The PDK used here is IHP SG13G2 with a modified .lib file: the timing, capacitance and power values were changed, while the .lef, .gds and wire RC files are unchanged. All results below are for the modified .lib, and differ from what the original PDK gives.

## src/rtl/i2lbs_pkg.sv

```systemverilog
// Shared types and helpers for the I2LBS scan controller.
package i2lbs_pkg;

  localparam int COORD_W   = 12;
  localparam int MAX_LANES = 16;

  typedef enum logic [1:0] {
    IDLE,
    INSPECT,
    EMIT,
    REQUEST
  } state_t;

  function automatic logic [MAX_LANES-1:0] lane_mask(
    input int n
  );
    logic [MAX_LANES-1:0] m;
    m = '0;
    for (int i = 0; i < MAX_LANES; i++) begin
      if (i < n) m[i] = 1'b1;
    end
    return m;
  endfunction

endpackage

```

## src/rtl/i2lbs_window_counter.sv

```systemverilog
// Window x/y scan position, wrapping at the last full window of a frame.
module i2lbs_window_counter
  import i2lbs_pkg::*;
#(
  parameter int W       = COORD_W,
  parameter int FRAME_W = 10,
  parameter int FRAME_H = 10,
  parameter int WIN_W   = 3,
  parameter int WIN_H   = 3
) (
  input  logic         clk_fpga,
  input  logic         reset_fpga,
  input  logic         advance,
  output logic [W-1:0] x,
  output logic [W-1:0] y,
  output logic         frame_done
);

  localparam logic [W-1:0] X_LAST = W'(FRAME_W - WIN_W - 1);
  localparam logic [W-1:0] Y_LAST = W'(FRAME_H - WIN_H - 1);

  always_ff @(posedge clk_fpga or posedge reset_fpga) begin
    if (reset_fpga) begin
      x          <= '0;
      y          <= '0;
      frame_done <= 1'b0;
    end else begin
      frame_done <= 1'b0;
      if (advance) begin
        if (x == X_LAST) begin
          x <= '0;
          if (y == Y_LAST) begin
            y          <= '0;
            frame_done <= 1'b1;
          end else begin
            y <= y + 1'b1;
          end
        end else begin
          x <= x + 1'b1;
        end
      end
    end
  end

endmodule

```

## src/rtl/i2lbs_scan_controller.sv

```systemverilog
// I2LBS window sequencer: lane dispatch, pass collection, candidate emit.
// Optional INSPECT watchdog enabled by defining I2LBS_WATCHDOG_EN.
module i2lbs_scan_controller
  import i2lbs_pkg::*;
#(
  parameter int NUM_LANES           = 4,
  parameter int DATA_WIDTH_12       = COORD_W,
  parameter int INTEGRAL_WIDTH      = 3,
  parameter int INTEGRAL_HEIGHT     = 3,
  parameter int FRAME_RESIZE_WIDTH  = 10,
  parameter int FRAME_RESIZE_HEIGHT = 10,
  parameter int TIMEOUT_WIDTH       = 10
) (
  input  logic                     clk_fpga,
  input  logic                     reset_fpga,
  input  logic                     i_reach,
  input  logic                     i_integral_ready,
  input  logic                     i_pixel_recieve,
  input  logic [NUM_LANES-1:0]     i_lane_done,
  input  logic [NUM_LANES-1:0]     i_lane_pass,
  input  logic                     i_candidate_ready,
  output logic [NUM_LANES-1:0]     o_lane_start,
  output logic                     o_database_request,
  output logic                     o_pixel_request,
  output logic                     o_candidate_valid,
  output logic [DATA_WIDTH_12-1:0] o_candidate_x,
  output logic [DATA_WIDTH_12-1:0] o_candidate_y,
  output logic [NUM_LANES-1:0]     o_candidate_mask,
  output logic                     o_frame_done,
  output logic                     o_timeout,
  output logic                     o_busy
);

  if (NUM_LANES < 1 || NUM_LANES > MAX_LANES ||
      TIMEOUT_WIDTH < 2) begin : g_bad_cfg
    $error("i2lbs_scan_controller: bad parameters");
  end

  localparam logic [MAX_LANES-1:0] ALL16 = lane_mask(NUM_LANES);
  localparam logic [NUM_LANES-1:0] ALL_LANES = ALL16[NUM_LANES-1:0];

  state_t                     state;
  logic [NUM_LANES-1:0]       done_r;
  logic [NUM_LANES-1:0]       pass_r;
  logic [NUM_LANES-1:0]       done_nx;
  logic [NUM_LANES-1:0]       pass_nx;
  logic                       wd_hit;
  logic                       exit_inspect;
  logic                       advance;
  logic [DATA_WIDTH_12-1:0]   win_x;
  logic [DATA_WIDTH_12-1:0]   win_y;

  // A pass only counts when its lane reports done in the same cycle.
  assign done_nx      = done_r | i_lane_done;
  assign pass_nx      = pass_r | (i_lane_pass & i_lane_done);
  assign exit_inspect = (&done_nx) | wd_hit;
  assign advance      = (state == REQUEST) & i_pixel_recieve;
  assign o_busy       = (state != IDLE);

`ifdef I2LBS_WATCHDOG_EN
  logic [TIMEOUT_WIDTH-1:0] wd_cnt;

  assign wd_hit = (state == INSPECT) && (wd_cnt == '1);

  always_ff @(posedge clk_fpga or posedge reset_fpga) begin
    if (reset_fpga) begin
      wd_cnt    <= TIMEOUT_WIDTH'(1);
      o_timeout <= 1'b0;
    end else begin
      o_timeout <= wd_hit;
      if (state == INSPECT) wd_cnt <= wd_cnt + 1'b1;
      else                  wd_cnt <= TIMEOUT_WIDTH'(1);
    end
  end
`else
  assign wd_hit    = 1'b0;
  assign o_timeout = 1'b0;
`endif

  i2lbs_window_counter #(
    .W       (DATA_WIDTH_12),
    .FRAME_W (FRAME_RESIZE_WIDTH),
    .FRAME_H (FRAME_RESIZE_HEIGHT),
    .WIN_W   (INTEGRAL_WIDTH),
    .WIN_H   (INTEGRAL_HEIGHT)
  ) u_win (
    .clk_fpga   (clk_fpga),
    .reset_fpga (reset_fpga),
    .advance    (advance),
    .x          (win_x),
    .y          (win_y),
    .frame_done (o_frame_done)
  );

  always_ff @(posedge clk_fpga or posedge reset_fpga) begin
    if (reset_fpga) begin
      state              <= IDLE;
      done_r             <= '0;
      pass_r             <= '0;
      o_lane_start       <= '0;
      o_database_request <= 1'b0;
      o_pixel_request    <= 1'b0;
      o_candidate_valid  <= 1'b0;
      o_candidate_x      <= '0;
      o_candidate_y      <= '0;
      o_candidate_mask   <= '0;
    end else begin
      o_lane_start <= '0;
      unique case (state)
        IDLE: begin
          if (i_reach && i_integral_ready) begin
            state              <= INSPECT;
            done_r             <= '0;
            pass_r             <= '0;
            o_lane_start       <= ALL_LANES;
            o_database_request <= 1'b1;
          end
        end
        INSPECT: begin
          done_r <= done_nx;
          pass_r <= pass_nx;
          if (exit_inspect) begin
            o_database_request <= 1'b0;
            if (|pass_nx) begin
              state             <= EMIT;
              o_candidate_valid <= 1'b1;
              o_candidate_x     <= win_x;
              o_candidate_y     <= win_y;
              o_candidate_mask  <= pass_nx;
            end else begin
              state           <= REQUEST;
              o_pixel_request <= 1'b1;
            end
          end
        end
        EMIT: begin
          if (i_candidate_ready) begin
            state             <= REQUEST;
            o_candidate_valid <= 1'b0;
            o_pixel_request   <= 1'b1;
          end
        end
        REQUEST: begin
          if (i_pixel_recieve) begin
            state           <= IDLE;
            o_pixel_request <= 1'b0;
          end
        end
        default: state <= IDLE;
      endcase
    end
  end

endmodule

```

## config.mk

```make
export PLATFORM = ihp-sg13g2
export DESIGN_NAME = i2lbs_scan_controller
export DESIGN_NICKNAME = d
export VERILOG_FILES = /design/src/rtl/i2lbs_pkg.sv /design/src/rtl/i2lbs_window_counter.sv /design/src/rtl/i2lbs_scan_controller.sv
export SDC_FILE = /design/constraint.sdc
export NUM_CORES = 1
export LEC_CHECK = 0
export ABC_CLOCK_PERIOD_IN_PS = 4300
export BUFFER_PORTS_ARGS = -buffer_cell sg13g2_buf_4
export CORE_MARGIN = 22
export CORE_UTILIZATION = 60
export DETAILED_ROUTE_END_ITERATION = 16
export HOLD_SLACK_MARGIN = 0.1
export LIB_FILES = /design/modified/sg13g2_stdcell_typ_1p20V_25C.lib
export PLACE_DENSITY = 0.86
export SLEW_MARGIN = 20
export SYNTH_ARGS = -nofsm -noshare
export SYNTH_HDL_FRONTEND = slang
export SYNTH_SLANG_ARGS = --single-unit
```

## constraint.sdc

```tcl
create_clock -name clk_fpga -period 4.3 [get_ports clk_fpga]
set_input_delay 0.645 -clock clk_fpga [delete_from_list [all_inputs] [get_ports clk_fpga]]
set_output_delay 0.645 -clock clk_fpga [all_outputs]
set_load 0.01 [all_outputs]
```

## ihp-sg13g2_excerpts/config.mk

```make
# Some lines of ihp-sg13g2/config.mk
# A value set with ?= is a default, which the design's own settings replace.
export DONT_USE_CELLS += \
sg13g2_lgcp_1 \
sg13g2_sighold \
sg13g2_slgcp_1 \
sg13g2_dfrbp_2
export MIN_ROUTING_LAYER    ?= Metal2
export MAX_ROUTING_LAYER    ?= Metal5
```

## ihp-sg13g2_excerpts/tech.lef

```lef
# Some lines of ihp-sg13g2/lef/sg13g2_tech.lef
LAYER Metal2
  TYPE ROUTING ;
  DIRECTION VERTICAL ;
  PITCH 0.48 ;
  WIDTH 0.20 ;
END Metal2
LAYER Metal3
  TYPE ROUTING ;
  DIRECTION HORIZONTAL ;
  PITCH 0.42 ;
  WIDTH 0.20 ;
END Metal3
LAYER Metal4
  TYPE ROUTING ;
  DIRECTION VERTICAL ;
  PITCH 0.48 ;
  WIDTH 0.20 ;
END Metal4
LAYER Metal5
  TYPE ROUTING ;
  DIRECTION HORIZONTAL ;
  PITCH 0.42 ;
  WIDTH 0.20 ;
END Metal5
# Some lines of ihp-sg13g2/lef/sg13g2_stdcell.lef
SITE CoreSite
  CLASS CORE ;
  SIZE 0.48 BY 3.78 ;
END CoreSite
```

## ihp-sg13g2_excerpts/setRC.tcl

```tcl
# Some lines of ihp-sg13g2/setRC.tcl
# kohm/um and pF/um, for estimates until the routed wires are extracted.
set_layer_rc -layer Metal2 -resistance 2.53519E-03 -capacitance 1.69121E-04
set_layer_rc -layer Metal3 -resistance 1.54329E-03 -capacitance 1.82832E-04
set_layer_rc -layer Metal4 -resistance 6.31424E-04 -capacitance 1.66454E-04
set_layer_rc -layer Metal5 -resistance 6.84051E-04 -capacitance 8.57431E-05
set_wire_rc -signal -resistance 2.07259E-03 -capacitance 1.73072E-04
set_wire_rc -clock -resistance 2.48603E-03 -capacitance 1.44812E-04
```

## ihp-sg13g2_excerpts/modified/cells.lib

```liberty
/* Modified .lib (not the original IHP SG13G2 values) */
/* An excerpt, not the whole library; the values are the modified ones that the flow read. Cells:
   for some kinds of gate, the type with the most instances after synthesis (run 1). It also covers
   part of the worst setup path after synthesis (run 1). Some of that path's arcs have their delay
   table, with only the index points near the path's slews and loads. Where several tables fit an
   arc's edges, the slowest sets its delay; tables that set no delay on this path are left out.
   Further tables are examples, with their first few index points only. Other cells, attributes and
   tables are omitted. */
/* /design/modified/sg13g2_stdcell_typ_1p20V_25C.lib (modified) */
library (sg13g2_stdcell_typ_1p20V_25C) {
  delay_model : table_lookup;
  capacitive_load_unit (1,pf);
  leakage_power_unit : "1pW";
  time_unit : "1ns";
  voltage_unit : "1V";
  nom_voltage : 1.2;
  power_lut_template (POWER_7x7ds1) {
    variable_1 : input_transition_time;
    variable_2 : total_output_net_capacitance;
  }
  lu_table_template (TIMING_DELAY_7x7ds1) {
    variable_1 : input_net_transition;
    variable_2 : total_output_net_capacitance;
  }
  power_lut_template (passive_POWER_7x1ds1) {
    variable_1 : input_transition_time;
  }
  cell (sg13g2_a21oi_1) {
    area : 9.072;
    cell_leakage_power : 192.321;
    pin (Y) {
      direction : "output";
      function : "!((A1*A2)+B1)";
      timing () {
        related_pin : "A1";
        timing_sense : negative_unate;
        timing_type : combinational;
        cell_rise (TIMING_DELAY_7x7ds1) {
          index_1 ("0.0186, 0.0966");
          index_2 ("0.001, 0.0234, 0.039");
          values ( \
            "0.0389355, 0.148323, 0.223051", \
            "0.0602977, 0.175264, 0.250344" \
          );
        }
      }
    }
    pin (A1) {
      direction : "input";
      capacitance : 0.00250155;
    }
    pin (A2) {
      direction : "input";
      capacitance : 0.00253108;
    }
    pin (B1) {
      direction : "input";
      capacitance : 0.00238898;
    }
  }
  cell (sg13g2_and2_1) {
    area : 9.072;
    cell_leakage_power : 137.61;
    pin (X) {
      direction : "output";
      function : "(A*B)";
      timing () {
        related_pin : "A";
        timing_sense : positive_unate;
        timing_type : combinational;
        cell_rise (TIMING_DELAY_7x7ds1) {
          index_1 ("0.0186, 0.0966");
          index_2 ("0.001, 0.0234");
          values ( \
            "0.0895016, 0.182361", \
            "0.132958, 0.227131" \
          );
        }
      }
    }
    pin (A) {
      direction : "input";
      capacitance : 0.00300022;
    }
    pin (B) {
      direction : "input";
      capacitance : 0.00299262;
    }
  }
  cell (sg13g2_buf_1) {
    area : 7.2576;
    cell_leakage_power : 111.42;
    pin (X) {
      direction : "output";
      function : "A";
    }
    pin (A) {
      direction : "input";
      capacitance : 0.00212759;
    }
  }
  cell (sg13g2_buf_2) {
    area : 9.072;
    pin (X) {
      direction : "output";
      function : "A";
      timing () {
        related_pin : "A";
        timing_sense : positive_unate;
        timing_type : combinational;
        cell_fall (TIMING_DELAY_7x7ds1) {
          index_1 ("0.0186, 0.0966, 0.174");
          index_2 ("0.001, 0.0468");
          values ( \
            "0.0781411, 0.156887", \
            "0.124581, 0.204991", \
            "0.155113, 0.237961" \
          );
        }
      }
    }
    pin (A) {
      direction : "input";
      capacitance : 0.0024621;
    }
  }
  cell (sg13g2_dfrbpq_1) {
    area : 48.9888;
    cell_leakage_power : 587.093;
    pin (Q) {
      direction : "output";
      function : "IQ";
      timing () {
        related_pin : "CLK";
        timing_sense : non_unate;
        timing_type : rising_edge;
        cell_rise (TIMING_DELAY_7x7ds1) {
          index_1 ("0.0186, 0.0966, 0.174");
          index_2 ("0.001, 0.0234");
          values ( \
            "0.19539, 0.276945", \
            "0.242354, 0.324627", \
            "0.27444, 0.356563" \
          );
        }
      }
    }
    pin (CLK) {
      direction : "input";
      capacitance : 0.00290816;
      internal_power () {
        rise_power (passive_POWER_7x1ds1) {
          index_1 ("0.0186, 0.0966");
          values ( \
            "0.00983165, 0.00948784" \
          );
        }
      }
    }
    pin (D) {
      direction : "input";
      capacitance : 0.0014906;
    }
    pin (RESET_B) {
      direction : "input";
      capacitance : 0.00534099;
    }
    ff (IQ,IQN) {
      clear : "RESET_B'";
      clocked_on : "CLK";
      next_state : "D";
    }
  }
  cell (sg13g2_inv_1) {
    area : 5.4432;
    cell_leakage_power : 109.626;
    pin (Y) {
      direction : "output";
      function : "!(A)";
      timing () {
        related_pin : "A";
        timing_sense : negative_unate;
        timing_type : combinational;
        cell_rise (TIMING_DELAY_7x7ds1) {
          index_1 ("0.0186, 0.0966, 0.174");
          index_2 ("0.001, 0.0234");
          values ( \
            "0.0281736, 0.116309", \
            "0.0545718, 0.174509", \
            "0.0677592, 0.220611" \
          );
        }
      }
    }
    pin (A) {
      direction : "input";
      capacitance : 0.00324022;
    }
  }
  cell (sg13g2_mux2_1) {
    area : 18.144;
    cell_leakage_power : 285.753;
    pin (X) {
      direction : "output";
      function : "(!S*A0)+(S*A1)";
      timing () {
        related_pin : "S";
        timing_sense : negative_unate;
        timing_type : combinational;
        when : "(A0 * !A1)";
        cell_rise (TIMING_DELAY_7x7ds1) {
          index_1 ("0.0186, 0.0966, 0.174");
          index_2 ("0.001, 0.0234");
          values ( \
            "0.116718, 0.186652", \
            "0.150352, 0.220391", \
            "0.171269, 0.241282" \
          );
        }
      }
      internal_power () {
        related_pin : "S";
        rise_power (POWER_7x7ds1) {
          index_1 ("0.0186, 0.0966, 0.174");
          index_2 ("0.001, 0.0234, 0.039");
          values ( \
            "0.00571837, 0.00595814, 0.00597547", \
            "0.00566082, 0.00588844, 0.00592523", \
            "0.00564116, 0.00582418, 0.00586299" \
          );
        }
      }
    }
    pin (A0) {
      direction : "input";
      capacitance : 0.00233566;
    }
    pin (A1) {
      direction : "input";
      capacitance : 0.00242307;
    }
    pin (S) {
      direction : "input";
      capacitance : 0.00424226;
    }
  }
  cell (sg13g2_nand2_1) {
    area : 7.2576;
    cell_leakage_power : 101.557;
    pin (Y) {
      direction : "output";
      function : "!(A*B)";
    }
    pin (A) {
      direction : "input";
      capacitance : 0.00256848;
    }
    pin (B) {
      direction : "input";
      capacitance : 0.00265053;
    }
  }
  cell (sg13g2_nand3_1) {
    area : 9.072;
    pin (Y) {
      direction : "output";
      function : "!(A*B*C)";
      timing () {
        related_pin : "B";
        timing_sense : negative_unate;
        timing_type : combinational;
        cell_fall (TIMING_DELAY_7x7ds1) {
          index_1 ("0.3294, 0.6408");
          index_2 ("0.001, 0.0234");
          values ( \
            "0.119542, 0.308527", \
            "0.151558, 0.395689" \
          );
        }
      }
    }
    pin (A) {
      direction : "input";
      capacitance : 0.002563;
    }
    pin (B) {
      direction : "input";
      capacitance : 0.00267845;
    }
    pin (C) {
      direction : "input";
      capacitance : 0.00265146;
    }
  }
  cell (sg13g2_nor2_1) {
    area : 7.2576;
    cell_leakage_power : 73.8019;
    pin (Y) {
      direction : "output";
      function : "!(A+B)";
      timing () {
        related_pin : "A";
        timing_sense : negative_unate;
        timing_type : combinational;
        cell_fall (TIMING_DELAY_7x7ds1) {
          index_1 ("0.0186, 0.0966");
          index_2 ("0.001, 0.0234, 0.039");
          values ( \
            "0.0354573, 0.10809, 0.156872", \
            "0.0725257, 0.173778, 0.226198" \
          );
        }
      }
    }
    pin (A) {
      direction : "input";
      capacitance : 0.003588;
    }
    pin (B) {
      direction : "input";
      capacitance : 0.00344449;
    }
  }
  cell (sg13g2_nor4_1) {
    area : 10.8864;
    pin (Y) {
      direction : "output";
      function : "!(A+B+C+D)";
      timing () {
        related_pin : "A";
        timing_sense : negative_unate;
        timing_type : combinational;
        cell_rise (TIMING_DELAY_7x7ds1) {
          index_1 ("0.0186, 0.0966");
          index_2 ("0.001, 0.0234, 0.039");
          values ( \
            "0.163377, 0.539469, 0.798018", \
            "0.199037, 0.576229, 0.835432" \
          );
        }
      }
    }
    pin (A) {
      direction : "input";
      capacitance : 0.00352436;
    }
    pin (B) {
      direction : "input";
      capacitance : 0.00354354;
    }
    pin (C) {
      direction : "input";
      capacitance : 0.00350735;
    }
    pin (D) {
      direction : "input";
      capacitance : 0.00334246;
    }
  }
  cell (sg13g2_o21ai_1) {
    area : 9.072;
    cell_leakage_power : 233.018;
    pin (Y) {
      direction : "output";
      function : "!((A1+A2)*B1)";
      timing () {
        related_pin : "A1";
        timing_sense : negative_unate;
        timing_type : combinational;
        cell_rise (TIMING_DELAY_7x7ds1) {
          index_1 ("0.0186, 0.0966");
          index_2 ("0.001, 0.0234");
          values ( \
            "0.0802098, 0.268352", \
            "0.114418, 0.307238" \
          );
        }
      }
    }
    pin (A1) {
      direction : "input";
      capacitance : 0.00337155;
    }
    pin (A2) {
      direction : "input";
      capacitance : 0.0033406;
    }
    pin (B1) {
      direction : "input";
      capacitance : 0.00320963;
    }
  }
  cell (sg13g2_or2_1) {
    area : 9.072;
    cell_leakage_power : 142.47;
    pin (X) {
      direction : "output";
      function : "(A+B)";
      timing () {
        related_pin : "A";
        timing_sense : positive_unate;
        timing_type : combinational;
        cell_rise (TIMING_DELAY_7x7ds1) {
          index_1 ("0.0186, 0.0966");
          index_2 ("0.001, 0.0234");
          values ( \
            "0.079477, 0.172501", \
            "0.131878, 0.225639" \
          );
        }
      }
    }
    pin (A) {
      direction : "input";
      capacitance : 0.00249344;
    }
    pin (B) {
      direction : "input";
      capacitance : 0.00232009;
    }
  }
  cell (sg13g2_tielo) {
    area : 7.2576;
    cell_leakage_power : 105.862;
    pin (L_LO) {
      direction : "output";
      function : "0";
    }
  }
  cell (sg13g2_xnor2_1) {
    area : 14.5152;
    cell_leakage_power : 303.837;
    pin (Y) {
      direction : "output";
      function : "!(A^B)";
      timing () {
        related_pin : "A";
        timing_sense : non_unate;
        timing_type : combinational;
        cell_rise (TIMING_DELAY_7x7ds1) {
          index_1 ("0.0186, 0.0966, 0.174");
          index_2 ("0.001, 0.0234");
          values ( \
            "0.0522203, 0.178958", \
            "0.0786603, 0.20984", \
            "0.0950853, 0.236512" \
          );
        }
      }
      internal_power () {
        related_pin : "B";
        rise_power (POWER_7x7ds1) {
          index_1 ("0.0186, 0.0966");
          index_2 ("0.001, 0.0234");
          values ( \
            "0.00548872, 0.0054659", \
            "0.00525605, 0.00536483" \
          );
        }
      }
    }
    pin (A) {
      direction : "input";
      capacitance : 0.0059591;
    }
    pin (B) {
      direction : "input";
      capacitance : 0.00539361;
    }
  }
}
```

# results with the modified .lib
## The excerpt's cells in the synthesized netlist (run 1)

Cells by type:

| library cell | count | area of all instances (um^2) |
|---|---|---|
| dfrbpq_1 | 67 | 3,282.2 |
| nand2_1 | 30 | 217.7 |
| mux2_1 | 20 | 362.9 |
| nor2_1 | 17 | 123.4 |
| xnor2_1 | 16 | 232.2 |
| o21ai_1 | 14 | 127.0 |
| inv_1 | 12 | 65.3 |
| nand3_1 | 9 | 81.6 |
| a21oi_1 | 8 | 72.6 |
| or2_1 | 5 | 45.4 |
| buf_1 | 5 | 36.3 |
| and2_1 | 4 | 36.3 |
| buf_2 | 4 | 36.3 |
| nor4_1 | 3 | 32.7 |
| tielo | 1 | 7.3 |
| types not in the excerpt (12) | 37 | 466.0 |
| all cells | 252 | 5,225.2 |

## Slew, load and delay along the worst setup path after synthesis (run 1)

OpenSTA, ideal clock, no wires.

- Path type: input to register
- Input arrival: 0.6450 ns

Arcs:

| library cell | arc | transitions | slew at the input (ns) | fanout | output load (pF) | arc delay (ns) |
|---|---|---|---|---|---|---|
| nor2_1 | A->Y | rise->fall | 0.0000 | 1 | 0.0036 | 0.0342 |
| nor4_1 | A->Y | fall->rise | 0.0340 | 4 | 0.0115 | 0.3474 |
| nand3_1 | B->Y | rise->fall | 0.3547 | 1 | 0.0024 | 0.1344 |
| buf_2 | A->X | fall->fall | 0.0890 | 10 | 0.0367 | 0.1826 |
| buf_2 | A->X | fall->fall | 0.0875 | 10 | 0.0420 | 0.1910 |
| mux2_1 | S->X | fall->rise | 0.0971 | 1 | 0.0015 | 0.1520 |

- Data arrival time: 1.6866 ns
- Data required time: 4.1518 ns
- Setup slack: 2.4652 ns

# results with the modified .lib
==> results of run 1 <==
==> state kept, by name, indices dropped and copies added, names as in the netlist, 2 cells and up <==
signal            cells
o_candidate_x        12
o_candidate_y        12
u_win.y              12
u_win.x              12
done_r                4
o_candidate_mask      4
state                 2
pass_r                4
==> final cells by class <==
| cell class | count | area share |
|---|---|---|
| clock buffer | 17 | 0.0607 |
| tie | 1 | 0.00112 |
| timing repair buffer | 70 | 0.135 |
| multi-input combinational | 161 | 0.274 |
| clock inverter | 13 | 0.0110 |
| sequential | 67 | 0.508 |
| inverter | 12 | 0.0101 |
==> worst min-delay path: stages, from the launching register on <==
cell and delay, ns:
sg13g2_dfrbpq_1 0.23, sg13g2_nand2_1 0.04, sg13g2_nand2_1 0.05
==> routing by layer <==
layer / vias up / share of wire / global-route usage
Metal5: - / 0 / 0
Metal4: 0 / 0.0068 / 0
Metal3: 19 / 0.41 / 0.0940
Metal2: 890 / 0.58 / 0.175
Metal1: 1078 / - / -
==> worst paths after layout <==
check | to | slack, ns | depth (start not counted)
worst max-delay path | o_candidate_x[4] | 2.04 | 8
worst min-delay path | o_candidate_valid | 0.36 | 2
worst max register to register | o_candidate_x[4] | 2.10 | 7
worst min register to register | o_candidate_valid | 0.36 | 2
max in group asynchronous | state[0] | 2.61 | 5
min in group asynchronous | o_candidate_y[3] | 0.69 | 2
==> cell usage in the layout (no fill, tap or decap), types with 4 or more instances in the layout <==
cell / instances
sg13g2_a22oi_1: 7
sg13g2_xor2_1: 5
sg13g2_inv_1: 25
sg13g2_and2_1: 4
sg13g2_nand2_1: 30
sg13g2_mux2_1: 20
sg13g2_buf_1: 20
sg13g2_nand4_1: 10
sg13g2_nand3_1: 9
sg13g2_o21ai_1: 14
sg13g2_xnor2_1: 16
sg13g2_nor2_1: 17
sg13g2_buf_4: 51
sg13g2_buf_8: 16
sg13g2_or2_1: 5
sg13g2_nor2b_1: 4
sg13g2_dfrbpq_1: 67
sg13g2_a21oi_1: 8
==> per-stage QoR <==
step                cell area, um2  setup WS [ns]  hold WS (ns)  cells
finish                        6460           2.04         0.356    341
global route                  6460           1.85         0.378    341
CTS                           6460           2.03         0.360    341
detailed placement            5990           1.62         0.344    311
global placement              5990           1.69         0.338    311
floorplan                     5230           1.66         0.326    252
==> logic make-up after synthesis <==
group / count (synthesis) / synth area share
AND/OR/NAND/NOR: 90 / 0.154
XOR/XNOR: 21 / 0.0583
multiplexers: 21 / 0.0733
buffers and inverters: 23 / 0.0319
flip-flops: 67 / 0.628
AO/OA/AOI/OAI: 29 / 0.0527
other: 1 / 0.00139
==> where the power goes <==
part | switching, mW | total, mW | internal [mW]
Combinational | 0.200 | 0.400 | 0.199
Sequential | 0.0702 | 0.999 | 0.929
Clock | 0.176 | 0.517 | 0.341
==> reports/qor_table.md, run 1 <==
| Parameter | Value |
|:---|:---|
| Class of the most critical hold timing path | flip-flop to flip-flop |
| Worst path slowest cell | sg13g2_nor4_1 |
| Number of vias per cell | 5.83 |
| Share of the synthesized area in the top cell type | 0.628 |
| Placer's final routability congestion estimate | 0.523 |
| Number of nets still failing antenna checks after routing | 0 |
| Worst Setup Start Kind | input port |
| Global-route usage over all layers | 0.0646 |
| Largest net degree at the start of global routing | 17 |
| Most instantiated library cell after synthesis | sg13g2_dfrbpq_1 |
| Worst Max-Slew Pin Slew | 0.450 ns |
| Wire length after detailed routing | 8720 um |
| Worst clock skew on the final layout | 0.00336 ns |
| Final number of hold-violating endpoints | 0 |
| Crit path time final | 2.26 ns |
| Depth of the CTS H-tree | 4 |
| Number of sinks driven by the clock tree | 67 |
| Critical path peak fanout | 8 |
| Routed wl Metal4 | 59 um |
| Gate count of the mapped netlist | 252 |
| Largest cells by area after synthesis | sg13g2_dfrbpq_1, sg13g2_mux2_1, sg13g2_xnor2_1 |
| Sequential-to-total area share from yosys stat | 0.628 |
| Hold bufs inserted after CTS | 0 |
| Antenna violations before repair | 0 |
| Warnings from Yosys | 1 |
| P_leak | 261 nW |
| Global-route wire length before repair | 13,700 um |
| Number of vias in the routed layout | 1,987 |
| Chip height | 137 um |
| Endpoint kind of the worst setup timing path | flip-flop |
| Number of buffers added for setup after CTS | 0 |
| Gates resized, CTS repair | 0 |
| Required arrival time at the worst endpoint | 4.58 ns |
| HPWL after detailed placement | 6930 um |
| Detailed-route DRC error count | 0 |
| Standard cell core area | 8450 um2 |
| Max VDD drop | 0.00201 V |
| Remaining Overflow, GRT | 0 |
| Wire length on Metal3 | 3580 um |
| Clock tree from TritonCTS | done |
| Max-capacitance violation count | 0 |
| Post-layout net count | 344 |
| Post-synthesis net count | 266 |
| Area taken by flip-flops and latches | 3280 um2 |
| Detailed Routing Iterations Pass 1 | 4 |
| Power density cells | 297 nW/um2 |
| Number of DRC markers in iteration 0 | 106 |
| Final setup TNS | 0 ns |
| Critical-path cell list | buf_4, nor2_1, nor4_1, nand3_1, buf_1, buf_1, buf_1, mux2_1 |
| Core utilization of the finished layout | 0.764 |
| Number of antenna repair diodes | 0 |
| Unrepaired setup endpoints after global routing | false |
| Number of I/O pins | 52 |
| Post-layout total power | 1.92 mW |
| Delay of the slowest cell on the worst path | 0.42 ns |
| Worst path arrival time | 2.54 ns |
| Count of final max-slew check failures | 0 |
| Post-route clock period utilization | 0.526 |
| Final-report setup violation count | 0 |
| Number of placement rows | 24 |
| Cell seen most often among critical-path stages | sg13g2_buf_1 |
| Clk slew on worst S/H paths | 0.04 ns |
| Worst-case headroom to the max-slew limit | 0.821 |
| Die Area | 18,900 um2 |
| Sum of routed wire segments on Metal2 | 5080 um |
| Leading post-synthesis cells by instance count | sg13g2_dfrbpq_1, sg13g2_nand2_1, sg13g2_mux2_1, sg13g2_nor2_1, sg13g2_xnor2_1 |
| Mean instance size in the synthesized netlist | 20.7 um2 |
| Number of global-route vias before repair | 2,071 |
| Routed WL per cell | 25.6 um |
| Failing checks | max-fanout violations |
| Beginning of the worst hold path | o_candidate_valid |
| Distinct cell type count after synthesis | 27 |
| Worst setup startpoint | i_lane_done[2] |
| Number of max-fanout violations in the final report | 1 |
| Maximum operating frequency | 442 MHz |
| Flop and latch count out of synthesis | 67 |
| Buffer levels on the longest clock path | 2 |
| # Taps | 0 |
| Chip Width | 137 um |
| IO buf count | 50 |
| Starting Density | 0.619 |
| Worst Setup Path Type | input port to flip-flop |
| Yosys top cell by area | sg13g2_dfrbpq_1 |
| Root Buffer | sg13g2_buf_4 |
| Most used flip-flop cell after synthesis | sg13g2_dfrbpq_1 |
| Post-synthesis instance area | 5230 um2 |
| Number of buffers created by CTS | 17 |
| Total buffers and inverters traversed by the critical path | 4 |
| Layout overhead on the synthesized area | 23.6% |
| Result of the run | finished with violations |
| Fillcell total | 342 |
| Cell family with the largest share of critical-path delay | simple AND/OR/NAND/NOR gates |
| Multi-input gate area in the final layout | 1770 um2 |
| Proportion of layout cells with a drive suffix above 1 | 0.211 |
| R2r startpoint | done_r[2] |
| Clock latency reported for the late side of the worst-skew pair | 0.42 ns |
Power figures use the tool's default switching activity.
==> run 2: changes to the inputs <==
--- a/config.mk
+++ b/config.mk
@@ -5,14 +5,14 @@
 export SDC_FILE = /design/constraint.sdc
 export NUM_CORES = 1
 export LEC_CHECK = 0
-export ABC_CLOCK_PERIOD_IN_PS = 4300
+export ABC_CLOCK_PERIOD_IN_PS = 2200
 export BUFFER_PORTS_ARGS = -buffer_cell sg13g2_buf_4
 export CORE_MARGIN = 22
-export CORE_UTILIZATION = 60
+export CORE_UTILIZATION = 55
 export DETAILED_ROUTE_END_ITERATION = 16
 export HOLD_SLACK_MARGIN = 0.1
 export LIB_FILES = /design/modified/sg13g2_stdcell_typ_1p20V_25C.lib
-export PLACE_DENSITY = 0.86
+export PLACE_DENSITY = 0.8
 export SLEW_MARGIN = 20
 export SYNTH_ARGS = -nofsm -noshare
 export SYNTH_HDL_FRONTEND = slang
==> constraint.sdc (replaced) <==
create_clock -name clk_fpga -period 2.2 [get_ports clk_fpga]
set_input_delay 0.33 -clock clk_fpga [delete_from_list [all_inputs] [get_ports clk_fpga]]
set_output_delay 0.33 -clock clk_fpga [all_outputs]
set_load 0.01 [all_outputs]
# results with the modified .lib
==> reports/qor_table.md, run 2 (same netlist as run 1, synthesis figures left out) <==
| Parameter | Value | vs previous |
|:---|:---|:---|
| Post-route clock period utilization | 0.811 |  |
| Crit path time final | 1.78 ns |  |
| Die Area | 20,000 um2 | was 18,900 um2 |
| Post-route setup slack | 0.416 ns | was 2.04 ns |
| Count of cells along the worst hold path | 3 | was 2 |
| Delay of the slowest cell on the worst path | 0.32 ns | was 0.42 ns |
| P_leak | 327 nW | was 261 nW |
| HPWL after detailed placement | 6690 um | was 6930 um |
| Gates resized, CTS repair | 0 | unchanged |
| Detailed-route DRC error count | 0 | unchanged |
| Final number of hold-violating endpoints | 0 | unchanged |
| Number of placement rows | 25 | was 24 |
| Number of nets still failing antenna checks after routing | 0 | unchanged |
| Remaining Overflow, GRT | 0 | unchanged |
| IO buf count | 50 | unchanged |
| Detailed Routing Iterations Pass 1 | 4 | unchanged |
| Standard cell core area | 9160 um2 | was 8450 um2 |
| Clock tree from TritonCTS | done | unchanged |
| Number of global-route vias before repair | 2,120 | was 2,071 |
| Largest net degree at the start of global routing | 17 | unchanged |
| Number of buffers added for setup after CTS | 0 | unchanged |
| Starting Density | 0.570 | was 0.619 |
| Worst Setup Path Type | flip-flop to flip-flop | was input port to flip-flop |
| Worst path slowest cell | sg13g2_nor4_2 | was sg13g2_nor4_1 |
| Instance count after placement with tap cells included | 317 | was 311 |
| Cell family with the largest share of critical-path delay | simple AND/OR/NAND/NOR gates | unchanged |
| Global-route usage over all layers | 0.0632 | was 0.0646 |
| Chip height | 141 um | was 137 um |
| Buffer levels on the longest clock path | 2 | unchanged |
| Depth of the CTS H-tree | 4 | unchanged |
| Worst-case headroom to the max-slew limit | 0.855 | was 0.821 |
| Logic depth of the worst setup path including buffers | 6 | was 8 |
| Worst Reg2Reg Path Length in Cells | 6 | was 7 |
| Leading cell type in the layout, fill and taps excluded | sg13g2_dfrbpq_1 | unchanged |
| Number of vias per cell | 5.77 | was 5.83 |
| Post-layout total power | 3.75 mW | was 1.92 mW |
| Proportion of layout cells with a drive suffix above 1 | 0.210 | was 0.211 |
| Final setup TNS | 0 ns | unchanged |
| Number of antenna repair diodes | 0 | unchanged |
| Clk slew on worst S/H paths | 0.04 ns | about the same |
| Clock latency reported for the late side of the worst-skew pair | 0.43 ns | was 0.42 ns |
| Unrepaired setup endpoints after global routing | false | unchanged |
| Wire length after detailed routing | 8510 um | was 8720 um |
| Most used cells in the layout excluding fill and tap cells | sg13g2_dfrbpq_1, sg13g2_buf_4, sg13g2_nand2_1 | unchanged |
| Final-report setup violation count | 0 | unchanged |
| Number of I/O pins | 52 | unchanged |
| Max VDD drop | 0.00529 V | was 0.00201 V |
| Failing checks | max-fanout violations | unchanged |
| Power density cells | 576 nW/um2 | was 297 nW/um2 |
| Max-capacitance violation count | 0 | unchanged |
| # Taps | 0 | unchanged |
| Non-filler instance count after layout | 348 | was 341 |
| Global-route wire length before repair | 13,900 um | was 13,700 um |
| Worst Setup Start Kind | flip-flop | was input port |
| Number of DRC markers in iteration 0 | 160 | was 106 |
| Critical path peak fanout | 6 | was 8 |
| Layout overhead on the synthesized area | 24.8% | was 23.6% |
| Placer's final routability congestion estimate | 0.515 | was 0.523 |
| Maximum operating frequency | 561 MHz |  |
| Number of vias in the routed layout | 2,009 | was 1,987 |
| Count of final max-slew check failures | 0 | unchanged |
| Number of buffers created by CTS | 17 | unchanged |
| Worst Max-Slew Pin Slew | 0.364 ns | was 0.450 ns |
| Worst clock skew on the final layout | 0.00544 ns | was 0.00336 ns |
| Class of the most critical hold timing path | input port to flip-flop | was flip-flop to flip-flop |
| Worst-case setup slack after placement | 0.450 ns | was 1.62 ns |
| Antenna violations before repair | 0 | unchanged |
| Endpoint kind of the worst setup timing path | flip-flop | unchanged |
| Required arrival time at the worst endpoint | 2.47 ns | was 4.58 ns |
| Number of sinks driven by the clock tree | 67 | unchanged |
| Root Buffer | sg13g2_buf_4 | unchanged |
| Post-layout net count | 351 | was 344 |
| Chip Width | 141 um | was 137 um |
| Number of max-fanout violations in the final report | 1 | unchanged |
| Routed WL per cell | 24.5 um | was 25.6 um |
| Total buffers and inverters traversed by the critical path | 1 | was 4 |
| Worst path arrival time | 2.05 ns | was 2.54 ns |
| Critical-path cell list | nor4_2, nand4_1, nor4_2, buf_1, nand4_1, xnor2_1 | was buf_4, nor2_1, nor4_1, nand3_1, buf_1, buf_1, buf_1, mux2_1 |
| Result of the run | finished with violations | unchanged |
==> run 2: cell count changes in the layout (fill, tap and decap cells not counted), sizes merged <==
cell         previous run  this run
dlygate4sd3             0         1
buf                    87        93
==> run 2: worst min-delay path, delay by kind of cell <==
family,cells,cell delay (ns)
AO/OA/AOI/OAI,1,0.06
buffers and inverters,2,0.12
==> run 2: routing by layer <==
layer	vias to the layer above	wire length, um	track usage	share of wire
Metal2	884	4840	0.169	0.57
Metal4	0	161	0.000946	0.019
Metal5	-	0	0	0
Metal1	1093	-	-	-
Metal3	32	3510	0.0929	0.41
==> run 2: path summary, 6_finish.rpt <==
check                                     from  slack [ns]                   to
setup reg to reg                    u_win.x[0]        0.42           u_win.y[7]
min in group asynchronous           reset_fpga        0.21     o_candidate_y[6]
hold / removal                  i_lane_done[2]        0.13            done_r[2]
hold reg to reg            o_candidate_mask[1]        0.35  o_candidate_mask[1]
setup / recovery                    u_win.x[0]        0.42           u_win.y[7]
max in group asynchronous           reset_fpga        1.28            pass_r[3]
==> run 2: power breakdown <==
part	switching, mW	internal (mW)
logic	0.386	0.398
registers	0.137	1.82
clock network	0.347	0.668
==> run 2: final cells by class <==
type	instances	area, um2
Multi-Input combinational cell	161	1770
Sequential cell	67	3280
Fill cell	416	2640
Timing Repair Buffer	77	931
Clock inverter	13	70.8
Tie cell	1	7.26
Clock buffer	17	392
Inverter	12	67.1
==> run 2: timing repair <==
action | 4_1_cts | 5_1_grt
hold buffers | 0 | 1
setup endpoints to repair | 0 | 0
endpoints found under the hold margin | 0 | 1
==> run 2: metrics by stage <==
stage / hold slack [ns] / area [um2] / utilization
4_1_cts: 0.115 / 6500 / 0.710
3_3_place_gp: 0.335 / 6040 / 0.659
3_5_place_dp: 0.345 / 6040 / 0.659
2_1_floorplan: 0.326 / 5230 / -
5_1_grt: 0.105 / 6520 / 0.711
6_report: 0.130 / 6520 / 0.711
==> run 3: changes to the inputs <==
--- a/config.mk
+++ b/config.mk
@@ -5,14 +5,15 @@
 export SDC_FILE = /design/constraint.sdc
 export NUM_CORES = 1
 export LEC_CHECK = 0
-export ABC_CLOCK_PERIOD_IN_PS = 2200
+export ABC_AREA = 1
+export ABC_CLOCK_PERIOD_IN_PS = 1500
 export BUFFER_PORTS_ARGS = -buffer_cell sg13g2_buf_4
 export CORE_MARGIN = 22
-export CORE_UTILIZATION = 55
+export CORE_UTILIZATION = 50
 export DETAILED_ROUTE_END_ITERATION = 16
 export HOLD_SLACK_MARGIN = 0.1
 export LIB_FILES = /design/modified/sg13g2_stdcell_typ_1p20V_25C.lib
-export PLACE_DENSITY = 0.8
+export PLACE_DENSITY = 0.76
 export SLEW_MARGIN = 20
 export SYNTH_ARGS = -nofsm -noshare
 export SYNTH_HDL_FRONTEND = slang
==> constraint.sdc (replaced) <==
create_clock -name clk_fpga -period 1.5 [get_ports clk_fpga]
set_input_delay 0.225 -clock clk_fpga [delete_from_list [all_inputs] [get_ports clk_fpga]]
set_output_delay 0.225 -clock clk_fpga [all_outputs]
set_load 0.01 [all_outputs]
# results with the modified .lib
==> reports/qor_table.md, run 3 <==
| Parameter | Value | vs previous |
|:---|:---|:---|
| Crit path time final | 1.45 ns |  |
| Routed WL per cell | 23.0 um | was 24.5 um |
| Share of the synthesized area in the top cell type | 0.598 | was 0.628 |
| Number of antenna repair diodes | 0 | unchanged |
| Mux contribution to synthesized area | 0.0165 | was 0.0733 |
| Depth of the CTS H-tree | 4 | unchanged |
| Most instantiated library cell after synthesis | sg13g2_nand2_1 | was sg13g2_dfrbpq_1 |
| Leading cell type in the layout, fill and taps excluded | sg13g2_nand2_1 | was sg13g2_dfrbpq_1 |
| Total buffers and inverters traversed by the critical path | 3 | was 1 |
| Complex-gate fraction of the synthesized area | 0.0807 | was 0.0527 |
| Number of I/O pins | 52 | unchanged |
| R2r startpoint | state[0] | was u_win.x[0] |
| Post-layout total power | 5.52 mW | was 3.75 mW |
| Worst Max-Slew Pin Slew | 0.315 ns | was 0.364 ns |
| Post-route clock period utilization | 0.969 |  |
| Worst Reg2Reg Path Length in Cells | 8 | was 6 |
| Worst clock skew on the final layout | 0.00726 ns | was 0.00544 ns |
| IO buf count | 50 | unchanged |
| Largest cells by area after synthesis | sg13g2_dfrbpq_1, sg13g2_nand2_1, sg13g2_o21ai_1 | was sg13g2_dfrbpq_1, sg13g2_mux2_1, sg13g2_xnor2_1 |
| Wire length after detailed routing | 10,100 um | was 8510 um |
| Non-filler instance count after layout | 440 | was 348 |
| Yosys top cell by area | sg13g2_dfrbpq_1 | unchanged |
| Global-route wire length before repair | 15,900 um | was 13,900 um |
| Detailed Routing Iterations Pass 1 | 4 | unchanged |
| Critical-path cell list | dlygate4sd3_1, buf_4, a21oi_1, nand4_1, nand2_1, nand2b_2, buf_1, mux2_1 | was nor4_2, nand4_1, nor4_2, buf_1, nand4_1, xnor2_1 |
| Detailed-route DRC error count | 0 | unchanged |
| Post-synthesis share of cell area spent on xor and xnor gates | 0.0423 | was 0.0583 |
| Post-place instance area | 6440 um2 | was 6040 um2 |
| Worst-case headroom to the max-slew limit | 0.874 | was 0.855 |
| Number of vias in the routed layout | 2,475 | was 2,009 |
| Final number of hold-violating endpoints | 0 | unchanged |
| Largest net degree at the start of global routing | 17 | unchanged |
| Instance count after placement with tap cells included | 396 | was 317 |
| Endpoint kind of the worst setup timing path | flip-flop | unchanged |
| Chip height | 149 um | was 141 um |
| Dominant combinational cell family by area after synthesis | simple AND/OR/NAND/NOR gates | unchanged |
| Count of cells along the worst hold path | 4 | was 3 |
| Worst-case setup slack after placement | 0.00817 ns | was 0.450 ns |
| Global-route usage over all layers | 0.0663 | was 0.0632 |
| Number of vias per cell | 5.63 | was 5.77 |
| Starting Density | 0.514 | was 0.570 |
| Clock tree from TritonCTS | done | unchanged |
| Number of global-route vias before repair | 2,463 | was 2,120 |
| Standard cell core area | 10,700 um2 | was 9160 um2 |
| Finished Cell Area | 7130 um2 | was 6520 um2 |
| Clk slew on worst S/H paths | 0.05 ns | was 0.04 ns |
| Final-report setup violation count | 0 | unchanged |
| Post-route setup slack | 0.0472 ns | was 0.416 ns |
| Delay of the slowest cell on the worst path | 0.47 ns | was 0.32 ns |
| Die Area | 22,100 um2 | was 20,000 um2 |
| Basic-gate share of the synthesized area counting and, or, nand and nor cells | 0.203 | was 0.154 |
| Post-layout net count | 443 | was 351 |
| P_leak | 433 nW | was 327 nW |
| Root Buffer | sg13g2_buf_4 | unchanged |
| Worst path slowest cell | sg13g2_dlygate4sd3_1 | was sg13g2_nor4_2 |
| Worst Setup Path Type | input port to flip-flop | was flip-flop to flip-flop |
| Most used flip-flop cell after synthesis | sg13g2_dfrbpq_1 | unchanged |
| Required arrival time at the worst endpoint | 1.79 ns | was 2.47 ns |
| R2r endpoint | u_win.x[11] | was u_win.y[7] |
| Chip Width | 149 um | was 141 um |
| Number of max-fanout violations in the final report | 1 | unchanged |
| Number of buffers created by CTS | 17 | unchanged |
| Number of nets still failing antenna checks after routing | 0 | unchanged |
| Final setup TNS | 0 ns | unchanged |
| # Taps | 0 | unchanged |
| Max VDD drop | 0.00714 V | was 0.00529 V |
| Maximum operating frequency | 688 MHz |  |
| Result of the run | finished with violations | unchanged |
| Most used cells in the layout excluding fill and tap cells | sg13g2_nand2_1, sg13g2_dfrbpq_1, sg13g2_buf_4 | was sg13g2_dfrbpq_1, sg13g2_buf_4, sg13g2_nand2_1 |
| Beginning of the worst hold path | i_lane_pass[3] | was i_lane_done[2] |
| Endpoint, Worst Hold | pass_r[3] | was done_r[2] |
| HPWL after detailed placement | 7670 um | was 6690 um |
| Proportion of layout cells with a drive suffix above 1 | 0.200 | was 0.210 |
| Buffer levels on the longest clock path | 2 | unchanged |
| Warnings from Yosys | 1 | unchanged |
| Placer's final routability congestion estimate | 0.481 | was 0.515 |
| Number of DRC markers in iteration 0 | 137 | was 160 |
| Leading post-synthesis cells by instance count | sg13g2_nand2_1, sg13g2_dfrbpq_1, sg13g2_inv_1, sg13g2_o21ai_1, sg13g2_nor2_1 | was sg13g2_dfrbpq_1, sg13g2_nand2_1, sg13g2_mux2_1, sg13g2_nor2_1, sg13g2_xnor2_1 |
| Layout overhead on the synthesized area | 29.9% | was 24.8% |
| Clock latency reported for the late side of the worst-skew pair | 0.44 ns | was 0.43 ns |
| Sequential-to-total area share from yosys stat | 0.598 | was 0.628 |
| Failing checks | max-fanout violations | unchanged |
| Post-synthesis instance area | 5490 um2 | was 5230 um2 |
| Number of placement rows | 27 | was 25 |
| Core utilization of the finished layout | 0.668 | was 0.711 |
| Flop and latch count out of synthesis | 67 | unchanged |
| Antenna violations before repair | 0 | unchanged |
| Worst Setup Start Kind | input port | was flip-flop |
| Number of sinks driven by the clock tree | 67 | unchanged |
| Post-route worst hold slack | 0.122 ns | was 0.130 ns |
| Count of final max-slew check failures | 0 | unchanged |
| Gate count of the mapped netlist | 324 | was 252 |
| Cell family with the largest share of critical-path delay | buffers and inverters | was simple AND/OR/NAND/NOR gates |
| Worst path arrival time | 1.74 ns | was 2.05 ns |
| Post-synthesis net count | 338 | was 266 |
| Flop-to-flop setup slack | 0.12 ns | was 0.42 ns |
| Distinct cell type count after synthesis | 28 | was 27 |
| Max-capacitance violation count | 0 | unchanged |
| Remaining Overflow, GRT | 0 | unchanged |
| Class of the most critical hold timing path | input port to flip-flop | unchanged |
| Power density cells | 774 nW/um2 | was 576 nW/um2 |
| Mean instance size in the synthesized netlist | 16.9 um2 | was 20.7 um2 |
| Critical path peak fanout | 7 | was 6 |
[run 3: cell types whose count changed after synthesis, sizes merged, moves of 5 or more]
cell	delta
nand2	+42
a21oi	+8
nand3	+9
o21ai	+15
inv	+27
a22oi	-5
mux2	-16
nor2	+5
[run 3: per-layer routing]
metal | wire, um | part of all wire | vias up | global-route usage
Metal3 | 4050 | 0.40 | 37 | 0.0919
Metal5 | 0 | 0 | - | 0
Metal1 | - | - | 1332 | -
Metal4 | 148 | 0.015 | 0 | 0
Metal2 | 5920 | 0.59 | 1106 | 0.185
[run 3: report_power, final]
part           switching [mW]  internal [mW]
Combinational           0.597          0.647
Clock                   0.511          0.981
Sequential              0.169           2.61
[run 3: cell families (layout without fill, tap and decap cells)]
group | Yosys count | in the layout
other | 1 | 1
AND/OR/NAND/NOR | 137 | 137
XOR/XNOR | 16 | 16
AO/OA/AOI/OAI | 48 | 48
buffers and inverters | 50 | 166
multiplexers | 5 | 5
flip-flops | 67 | 67
[run 3: layout make-up]
| cell class | instances | area (um2) |
|---|---|---|
| Tie cell | 1 | 7.26 |
| Inverter | 39 | 218 |
| Multi-Input combinational cell | 206 | 1880 |
| Sequential cell | 67 | 3290 |
| Fill cell | 515 | 3550 |
| Clock inverter | 13 | 70.8 |
| Clock buffer | 17 | 392 |
| Timing Repair Buffer | 97 | 1270 |
[run 3: repair_timing]
action                                  4_1_cts  5_1_grt
endpoints found under the setup margin        0       34
endpoints found under the hold margin        10        0
gates resized for setup                       0        6
hold buffers                                 11        0
setup buffers                                 0        3
[run 3: worst max-delay path by stage]
stage / slack [ns] / cells past startpoint / startpoint / endpoint
2_1_floorplan: 0.13 / 1 / reset_fpga / done_r[0]
3_3_place_gp: 0.06 / 9 / i_lane_pass[0] / o_candidate_mask[0]
3_5_place_dp: 0.008 / 9 / i_lane_pass[0] / o_candidate_x[0]
4_1_cts: 0.01 / 10 / i_lane_done[3] / o_candidate_mask[3]
5_1_grt: -0.02 / 10 / i_lane_done[1] / o_candidate_x[9]
6_report: 0.05 / 8 / i_lane_done[3] / o_candidate_y[9]
[run 3: worst min-delay path, delay by kind of cell]
family,cells,cell delay (ns)
AOI/OAI and AO/OA,2,0.11
buffers and inverters,2,0.18
